## config.mk

```make
export PLATFORM = asap7
export DESIGN_NAME = trigger_arbiter
export DESIGN_NICKNAME = d
export VERILOG_FILES = /design/src/rtl/trigger_arbiter.sv
export SDC_FILE = /design/constraint.sdc
export NUM_CORES = 1
export LEC_CHECK = 0
export BUFFER_PORTS_ARGS = -buffer_cell BUFx2_ASAP7_75t_R
export CAP_MARGIN = 20
export CELL_PAD_IN_SITES_DETAIL_PLACEMENT = 0
export CELL_PAD_IN_SITES_GLOBAL_PLACEMENT = 1
export CORE_ASPECT_RATIO = 0.7
export CORE_MARGIN = 2.5
export CORE_UTILIZATION = 41
export CORNER = BC
export CTS_CLUSTER_SIZE = 14
export DETAILED_ROUTE_END_ITERATION = 7
export PLACE_DENSITY_LB_ADDON = 0.1
export SETUP_SLACK_MARGIN = 2.0
export SLEW_MARGIN = 20
export SYNTH_ARGS = -nofsm -noshare
export SYNTH_HDL_FRONTEND = slang
export SYNTH_SLANG_ARGS = --single-unit
export TNS_END_PERCENT = 1
```

## constraint.sdc

```tcl
# times in ps, capacitances in fF
create_clock -name clk_i -period 220 [get_ports clk_i]
set_input_delay 22 -clock clk_i [delete_from_list [all_inputs] [get_ports clk_i]]
set_output_delay 22 -clock clk_i [all_outputs]
set_load 2 [all_outputs]
```

## src/rtl/trigger_arbiter.sv

```systemverilog
// Four-channel round-robin trigger arbiter: edge-detects per-channel requests, issues one
// trigger per grant, then waits a fixed number of frame boundaries plus an optional holdoff.
module trigger_arbiter #(
  parameter int unsigned HOLDOFF_W          = 16,
  parameter int unsigned FRAMES_PER_TRIGGER = 2
) (
  input  logic                 clk_i,
  input  logic                 rst_ni,
  input  logic [3:0]           trig_req_i,
  input  logic [3:0]           enable_i,
  input  logic [HOLDOFF_W-1:0] holdoff_i,
  input  logic                 frame_boundary_i,
  input  logic                 overflow_clr_i,
  output logic                 trigger_pulse_o,
  output logic [1:0]           trigger_channel_o,
  output logic [3:0]           ack_o,
  output logic                 busy_o,
  output logic [3:0]           overflow_o,
  output logic [15:0]          trigger_count_o
);

  localparam int unsigned FrameW =
      (FRAMES_PER_TRIGGER > 1) ? $clog2(FRAMES_PER_TRIGGER) : 1;

  typedef enum logic [1:0] {StIdle, StIssue, StWaitFrame, StHoldoff} state_e;

  state_e                 state_q, state_d;
  logic [3:0]             req_q;
  logic [3:0]             pending_q, pending_d;
  logic [3:0]             overflow_q, overflow_d;
  logic [1:0]             chan_q, chan_d;
  logic [1:0]             last_q, last_d;
  logic [15:0]            trigger_count_q, trigger_count_d;
  logic [FrameW-1:0]      frame_q, frame_d;
  logic [HOLDOFF_W-1:0]   hold_q, hold_d;
  logic                   pulse_q, pulse_d;
  logic [3:0]             ack_q, ack_d;

  logic [3:0] edge_det, eligible, issue_clr;
  logic [1:0] winner, idx;
  logic       found;

  assign edge_det  = trig_req_i & ~req_q & enable_i;
  assign eligible  = pending_q & enable_i;
  assign issue_clr = (state_q == StIssue) ? (4'b0001 << chan_q) : 4'b0000;

  // A new edge wins over the ISSUE clear, so a request landing on its own grant cycle survives.
  assign pending_d  = ((pending_q & ~issue_clr) | edge_det) & enable_i;
  assign overflow_d = (overflow_q & ~{4{overflow_clr_i}}) | (edge_det & pending_q & ~issue_clr);

  always_comb begin
    winner = last_q;
    idx    = 2'd0;
    found  = 1'b0;
    for (int k = 1; k <= 4; k++) begin
      idx = last_q + 2'(k);
      if (!found && eligible[idx]) begin
        found  = 1'b1;
        winner = idx;
      end
    end
  end

  always_comb begin
    state_d         = state_q;
    chan_d          = chan_q;
    last_d          = last_q;
    trigger_count_d = trigger_count_q;
    frame_d         = frame_q;
    hold_d          = hold_q;
    pulse_d         = 1'b0;
    ack_d           = 4'b0000;
    unique case (state_q)
      StIdle: begin
        if (found) begin
          chan_d  = winner;
          state_d = StIssue;
        end
      end
      StIssue: begin
        pulse_d         = 1'b1;
        ack_d           = 4'b0001 << chan_q;
        last_d          = chan_q;
        trigger_count_d = trigger_count_q + 16'd1;
        frame_d         = '0;
        state_d         = StWaitFrame;
      end
      StWaitFrame: begin
        if (frame_boundary_i) begin
          if (frame_q == FrameW'(FRAMES_PER_TRIGGER - 1)) begin
            if (holdoff_i != '0) begin
              hold_d  = holdoff_i;
              state_d = StHoldoff;
            end else begin
              state_d = StIdle;
            end
          end else begin
            frame_d = frame_q + FrameW'(1);
          end
        end
      end
      StHoldoff: begin
        hold_d = hold_q - HOLDOFF_W'(1);
        if (hold_q <= HOLDOFF_W'(1)) begin
          state_d = StIdle;
        end
      end
      default: state_d = StIdle;
    endcase
  end

  always_ff @(posedge clk_i or negedge rst_ni) begin
    if (!rst_ni) begin
      state_q         <= StIdle;
      req_q           <= 4'b1111;
      pending_q       <= 4'b0000;
      overflow_q      <= 4'b0000;
      chan_q          <= 2'd0;
      last_q          <= 2'd3;
      trigger_count_q <= 16'd0;
      frame_q         <= '0;
      hold_q          <= '0;
      pulse_q         <= 1'b0;
      ack_q           <= 4'b0000;
    end else begin
      state_q         <= state_d;
      req_q           <= trig_req_i;
      pending_q       <= pending_d;
      overflow_q      <= overflow_d;
      chan_q          <= chan_d;
      last_q          <= last_d;
      trigger_count_q <= trigger_count_d;
      frame_q         <= frame_d;
      hold_q          <= hold_d;
      pulse_q         <= pulse_d;
      ack_q           <= ack_d;
    end
  end

  assign trigger_pulse_o   = pulse_q;
  assign ack_o             = ack_q;
  assign trigger_channel_o = chan_q;
  assign busy_o            = (state_q != StIdle);
  assign overflow_o        = overflow_q;
  assign trigger_count_o   = trigger_count_q;

endmodule

```

==> flow_summary.ini, run 1 <==
[critical_path]
end_kind = flop
cp.arrival_ps = 244
worst-path-max-fanout = 5
path_common_cell = OR5x1
reg2reg_depth = 6
crit_type = flop to flop
rr_startpoint = trigger_count_o[1]$_DFFE_PN0P_
reg2reg_to = trigger_count_o[11]$_DFFE_PN0P_
max_stage_delay_ps = 48
crit_start = trigger_count_o[1]$_DFFE_PN0P_
cpMaxStageDelayCell = DFFASRHQNx1
cp.required_ps = 253
startpoint_type = flop
reg2reg_slack_ps = 9
cp-endpoint = trigger_count_o[11]$_DFFE_PN0P_
worstPathCellList = OR4x1 -> OR5x1 -> OR5x1 -> BUFx3 -> OAI21x1 -> AND2x2

[detailed_routing]
dr.first_iter.drc_count = 101
wl_m4_um = 100
drt_first_pass_iters = 3
vias_per_cell = 6.41
m2Wirelength_um = 396
drcViolationCount = 0
vias = 3180
ant_nets = 0
drt_wl_total_um = 919
wl_per_cell_um = 1.85
m3_length_um = 382

[clock_tree]
cts_tree = done
path_clk_slew_ps = 23
post_cts.repair.setup_buffers = 0
clock_sinks = 56
cts_made_buffers = 5
clkLatencyLatePin_ps = 45
root_buffer = BUFx4
clk_path_buf_depth = 2
h-tree-depth = 2

[sta]
postLayoutSetupSlackWorst_ps = 8.88
slew_headroom_pct = 56.7
final.min_clock_period_ps = 211
setup_tns_ps = 0
setup_violations = 0
tightest_slew_ps = 139
finClkSkew_ps = 2.90
period_share_pct = 96.0
finalHoldViolations = 0
fmax_mhz = 4740
grt_setup_unrepaired = false
maxSlewViolCount = 0

[layout]
finalNetCount = 463
diodes = 0
layout.cells.non_filler = 496
layout-drive-gt1-share_pct = 32.8
stdcell_area_um2 = 53.1
final_common_cell = BUFx2
final_cell_mix = BUFx2 (86), INVx1 (61), DFFASRHQNx1 (56), TIEHIx1 (56), AO21x1 (19)
syn2layout_area_growth_pct = 28.8

[logic_synthesis]
syn_area_um2 = 41.2
ys_ff_latch = 56
yosysUniqueCellTypes = 29
avgSynthCellArea_um2 = 0.146
synth_cells = 282
yosys_warnings = 1
ys_seq_area_share_pct = 51.5

[pwr]
p_leak_nw = 24.8
power.density_nw_per_um2 = 27300
irDropWorstVdd_mv = 6.15

[grt]
grt_overflow_total = 0
grt_pass1_vias = 2796
track_usage_pct = 4.94
grt_max_degree = 36
grt_pass1_wl_um = 1450

[die]
start_util_pct = 42.7
die_w_um = 17.0
die_h_um = 13.4
die-area_um2 = 228
coreArea_um2 = 96.7
std_cell_rows = 30
io_pins = 56

[placed_design]
portBuffers = 55
gp_congestion = 0.548
dp_hpwl_um = 708
dpl_cell_area_um2 = 50.1
dp_cells = 458
pre_cts_ws_ps = 11.7

[run_status]
outcome = completed

[flow_run]
maxCapViolations = 0

[hold_path]
min_path_type = primary input to flop
final cells by class:
type / count / area [um2]
clock inverters: 1 / 0.0875
tie cells: 56 / 2.45
inverters: 62 / 2.73
well taps: 60 / 1.75
repair buffers: 98 / 7.39
multi-input cells: 156 / 16.7
clock buffers: 7 / 0.758
flip-flops and latches: 56 / 21.2
fillers: 546 / 43.5
cell usage after synthesis:
| library cell | number | area share (%) |
|---|---|---|
| OA21x2 | 5 | 1.2 |
| OAI21x1 | 8 | 2.3 |
| NOR2x1 | 7 | 1.5 |
| INVx1 | 62 | 6.6 |
| AND4x1 | 9 | 2.2 |
| AO22x1 | 1 | 0.32 |
| DFFASRHQNx1 | 56 | 51 |
| AO222x2 | 2 | 0.85 |
| OA211x2 | 2 | 0.57 |
| AO221x1 | 3 | 1.1 |
| XNOR2x2 | 10 | 3.9 |
| OAI22x1 | 1 | 0.35 |
| AO32x1 | 10 | 2.8 |
| AOI221x1 | 1 | 0.49 |
| OR3x1 | 15 | 3.2 |
| AOI22x1 | 4 | 1.4 |
| XNOR2x1 | 3 | 1.3 |
| NAND2x1 | 5 | 1.1 |
| AND5x1 | 3 | 0.85 |
| AOI21x1 | 7 | 2.0 |
| AND3x1 | 11 | 2.3 |
| OR2x2 | 4 | 0.85 |
| OR5x1 | 2 | 0.57 |
| TIEHIx1 | 1 | 0.11 |
| BUFx3 | 1 | 0.21 |
| BUFx2 | 6 | 1.1 |
| AND2x2 | 13 | 2.8 |
| AO21x1 | 19 | 4.0 |
| OR4x1 | 11 | 2.7 |
per-stage QoR:
step                      total power [mW]  utilization (%)  hold slack, ps
after floorplan                       1.08                -           -3.79
after global placement                1.24             51.8            24.2
after detailed placement              1.24             51.8            24.3
after CTS                             1.45             54.9           0.690
after global routing                  1.51             55.0            1.93
final                                 1.45             55.0            2.80
layer usage:
layer  vias up  GRT usage [%]  share of wire [%]
M3         176           8.19                 42
M7           -              0                  0
M1        1206              -                  -
M5           0           1.54                4.4
M4          41           2.23                 11
M2        1757           12.4                 43
M6           0              0                  0
worst min-delay path by stage:
stage | cells past startpoint | slack, ps | to | startpoint
6_report | 3 | 3 | frame_q$_DFFE_PN0P_ | frame_boundary_i
5_1_grt | 3 | 2 | hold_q[8]$_DFFE_PN0P_ | holdoff_i[8]
4_1_cts | 3 | 0.7 | pending_q[1]$_DFF_PN0_ | enable_i[1]
3_5_place_dp | 1 | 24 | req_q[1]$_DFF_PN1_ | trig_req_i[1]
3_3_place_gp | 1 | 24 | req_q[2]$_DFF_PN1_ | trig_req_i[2]
2_1_floorplan | 0 | -4 | last_q[0]$_DFFE_PN1P_ | rst_ni
logic make-up (layout without fill, tap and decap cells):
kind of cell              count (synthesis)  count (layout)  share of synthesized area (%)
xor gates and xnor gates                 13              13                           5.16
DFF                                      56              56                           51.5
and+or+nand+nor                          80              80                           18.0
other                                     1              56                          0.106
AOI/OAI and AO/OA                        63              63                           17.4
buffers and inverters                    69             168                           7.85
worst max-delay path: cells and delay by family, from the launching register on:
| kind | cells | cell delay [ps] |
|---|---|---|
| AOI/OAI and AO/OA | 1 | 8 |
| buffers and inverters | 1 | 21 |
| DFF | 1 | 48 |
| and+or+nand+nor | 4 | 122 |
what timing repair did:
action                    CTS  global route
hold endpoints to repair   29             1
hold buffers               29             1
gates resized for setup     0             0
sequential cells by signal (all words and copies together), names as in the netlist, 2 cells and up:
name and count:
overflow_o 4, req_q 4, ack_o 4, last_q 2, pending_q 4, trigger_channel_o 2
hold_q 16, trigger_count_o 16, state_q 2
report_power, final:
part / internal (mW) / switching [mW] / total, mW
clock: 0.0843 / 0.123 / 0.208
combinational: 0.327 / 0.358 / 0.684
sequential: 0.460 / 0.0959 / 0.556
(Power assumes the default switching activity.)
==> run 2: changes to the inputs <==
--- a/config.mk
+++ b/config.mk
@@ -5,17 +5,19 @@
 export SDC_FILE = /design/constraint.sdc
 export NUM_CORES = 1
 export LEC_CHECK = 0
+export ABC_AREA = 1
 export BUFFER_PORTS_ARGS = -buffer_cell BUFx2_ASAP7_75t_R
 export CAP_MARGIN = 20
 export CELL_PAD_IN_SITES_DETAIL_PLACEMENT = 0
 export CELL_PAD_IN_SITES_GLOBAL_PLACEMENT = 1
 export CORE_ASPECT_RATIO = 0.7
 export CORE_MARGIN = 2.5
-export CORE_UTILIZATION = 41
+export CORE_UTILIZATION = 42
 export CORNER = BC
 export CTS_CLUSTER_SIZE = 14
 export DETAILED_ROUTE_END_ITERATION = 7
 export PLACE_DENSITY_LB_ADDON = 0.1
+export REMOVE_ABC_BUFFERS = 1
 export SETUP_SLACK_MARGIN = 2.0
 export SLEW_MARGIN = 20
 export SYNTH_ARGS = -nofsm -noshare
==> run 2 against run 1 <==
Against the previous run:
- total power down 62%
- synthesized cell count increased by 46%
- via count grew 22%
- sequential share of layout area fell by 7.9 points
- count of clock-buffer cells in the layout is the same
- critical path type unchanged
- critical endpoint is now trigger_count_o[5]$_DFFE_PN0P_
==> flow_summary.ini, run 2 <==
[run_status]
outcome = completed

[layout]
finalNetCount = 590
syn2layout_area_growth_pct = 21.8
postLayoutCoreUtil_pct = 53.2
final_cell_mix = BUFx2 (85), INVx1 (62), DFFASRHQNx1 (56), TIEHIx1 (56), NOR2x1 (49)
final_common_cell = BUFx2
layout-drive-gt1-share_pct = 30.7
diodes = 0

[pwr]
switching_power_mw = 0.177
seq_power_share_pct = 44.2
comb_power_share_pct = 14.4
p_sw_share_pct = 32.5
p_int_mw = 0.368
p_leak_nw = 36.0
fin_total_pwr_mw = 0.545
irDropWorstVdd_mv = 3.63
power.density_nw_per_um2 = 8240
pwr-share-clk_pct = 41.4

[grt]
grt_overflow_total = 0
grt_pass1_wl_um = 1810
grt_pass1_vias = 3632
track_usage_pct = 5.11
grt_max_degree = 24

[sta]
period_share_pct = 89.7
maxSlewViolCount = 0
setup_tns_ps = 0
tightest_slew_ps = 60.5
slew_headroom_pct = 81.1
finalHoldViolations = 0
setup_violations = 0
finClkSkew_ps = 3.54
grt_setup_unrepaired = false
final.min_clock_period_ps = 197
fmax_mhz = 5070

[critical_path]
crit_type = flop to flop
reg2reg_depth = 7
rr_startpoint = state_q[1]$_DFFE_PN0P_
cpMaxStageDelayCell = DFFASRHQNx1
worst-path-max-fanout = 8
reg2reg_slack_ps = 23
crit_family = simple AND/OR/NAND/NOR gates
end_kind = flop
startpoint_type = flop
cp.arrival_ps = 231
max_stage_delay_ps = 61
critPathBufInv = 1
worstPathCellList = NAND2x2 -> INVx2 -> NAND2x1 -> OR2x2 -> NOR2x1 -> AND2x2 -> XOR2x2
cp.required_ps = 254
reg2reg_to = trigger_count_o[5]$_DFFE_PN0P_

[clock_tree]
clkLatencyLatePin_ps = 46
cts_made_buffers = 5
clk_path_buf_depth = 2
root_buffer = BUFx4
post_cts.repair.setup_buffers = 0
cts_tree = done
h-tree-depth = 2
path_clk_slew_ps = 23
clock_sinks = 56

[logic_synthesis]
synth_common_cells = INVx1 (62), DFFASRHQNx1 (56), NOR2x1 (49)
synth_compound_area_share_pct = 21.6
ys.flop_type = DFFASRHQNx1
synth_comb_area_leader = simple AND/OR/NAND/NOR gates
synth_cells = 411
yosysMostFrequentCell = INVx1
synthTopCellsByArea = DFFASRHQNx1 (39%), NOR2x1 (7.9%), NAND2x1 (7.4%)
post_synth_fa_ha_maj_area_fraction_pct = 0
synth-xor-area-share_pct = 3.84
ys_ff_latch = 56
synth_top_area_share_pct = 39.1
syn_area_um2 = 54.3
synthSimpleGateAreaFrac_pct = 27.4
ys_seq_area_share_pct = 39.1
yosysUniqueCellTypes = 29
yosys.area.top_type = DFFASRHQNx1
avgSynthCellArea_um2 = 0.132
async_flop_share_pct = 100
yosys_warnings = 1

[hold_path]
holdPathEnd = hold_q[11]$_DFFE_PN0P_
min_path_type = primary input to flop
hp-start = holdoff_i[11]
whs_path_depth = 4

[die]
start_util_pct = 43.7
coreArea_um2 = 124
die-area_um2 = 270
die_w_um = 18.6
std_cell_rows = 34
io_pins = 56
die_h_um = 14.5

[placed_design]
portBuffers = 55
gp_congestion = 0.535
dp_hpwl_um = 891

[detailed_routing]
m3_length_um = 491
wl_m4_um = 88
routed.top_layer = M5
vias_per_cell = 6.15
wl_per_cell_um = 1.79
drt_wl_total_um = 1130
ant_nets = 0
m2Wirelength_um = 516
drcViolationCount = 0
dr.first_iter.drc_count = 51
drt_first_pass_iters = 2
vias = 3881

[flow_run]
maxCapViolations = 0
run 2: cell types whose count changed in the layout (fill, tap and decap cells not counted), sizes merged, moves of 8 or more:
| cell | change |
|---|---|
| AND2 | +15 |
| AO32 | -9 |
| AOI21 | +27 |
| INV | +8 |
| NAND2 | +43 |
| NAND3 | +9 |
| NOR2 | +42 |
| OAI21 | +25 |
| OR3 | -15 |
| OR4 | -11 |
| XNOR2 | -11 |
| XOR2 | +11 |
run 2: worst max-delay path by stage:
| stage | from | end | slack, ps | depth (start not counted) |
|---|---|---|---|---|
| final | state_q[1]$_DFFE_PN0P_ | trigger_count_o[5]$_DFFE_PN0P_ | 23 | 7 |
| after floorplan | state_q[1]$_DFFE_PN0P_ | hold_q[5]$_DFFE_PN0P_ | -81 | 5 |
| after CTS | state_q[1]$_DFFE_PN0P_ | trigger_count_o[5]$_DFFE_PN0P_ | 22 | 7 |
| after global placement | state_q[1]$_DFFE_PN0P_ | trigger_count_o[5]$_DFFE_PN0P_ | 27 | 7 |
| after global routing | state_q[1]$_DFFE_PN0P_ | trigger_count_o[5]$_DFFE_PN0P_ | 14 | 7 |
| after detailed placement | state_q[1]$_DFFE_PN0P_ | trigger_count_o[5]$_DFFE_PN0P_ | 25 | 7 |
run 2: routing by layer:
metal / track usage [%] / vias up
M5: 1.08 / 0
M7: 0 / -
M6: 0 / 0
M2: 12.5 / 2172
M1: - / 1547
M4: 2.28 / 34
M3: 9.11 / 128
run 2: cell type report:
type,instances,area [um2]
fillers,679,58.3
multi-input cells,274,28.7
flip-flops and latches,56,21.2
repair buffers,99,7.54
inverters,70,3.32
tie cells,56,2.45
well taps,68,1.98
clock buffers,7,0.860
clock inverters,1,0.0729
run 2: worst register-to-register path, delay by kind of cell (launching register included):
kind / cells / stage delay [ps]
simple gates: 5 / 85
xor+xnor: 1 / 24
buf+inv: 1 / 16
flops: 1 / 61
run 2: timing repair:
item	CTS	global route
hold buffers	30	0
resized for setup	0	0
endpoints found under the hold margin	37	0
run 2: power by group through the flow:
stage | Sequential [mW] | Combinational (mW) | Clock, mW
floorplan | 0.249 | 0.0369 | 0
global placement | 0.249 | 0.0665 | 0
detailed placement | 0.249 | 0.0670 | 0
CTS | 0.241 | 0.0788 | 0.230
global route | 0.241 | 0.0836 | 0.239
finish | 0.241 | 0.0785 | 0.225
run 2: per-stage QoR:
stage / instances / hold slack (ps) / worst slack, ps / area, um2
after floorplan: 456 / -3.79 / -81.1 / 55.7
after global placement: 593 / 24.2 / 26.6 / 63.0
after detailed placement: 593 / 24.3 / 25.0 / 63.0
after CTS: 631 / 0.0151 / 22.1 / 66.2
after global routing: 631 / 0.189 / 14.3 / 66.2
final: 631 / 1.30 / 22.6 / 66.2
run 2: cells by family (layout without fill, tap and decap cells):
| group | count (synthesis) | count (layout) |
|---|---|---|
| buf+inv | 80 | 177 |
| xor+xnor | 13 | 13 |
| simple gates | 156 | 156 |
| compound gates | 105 | 105 |
| flops | 56 | 56 |
| other cells | 1 | 56 |
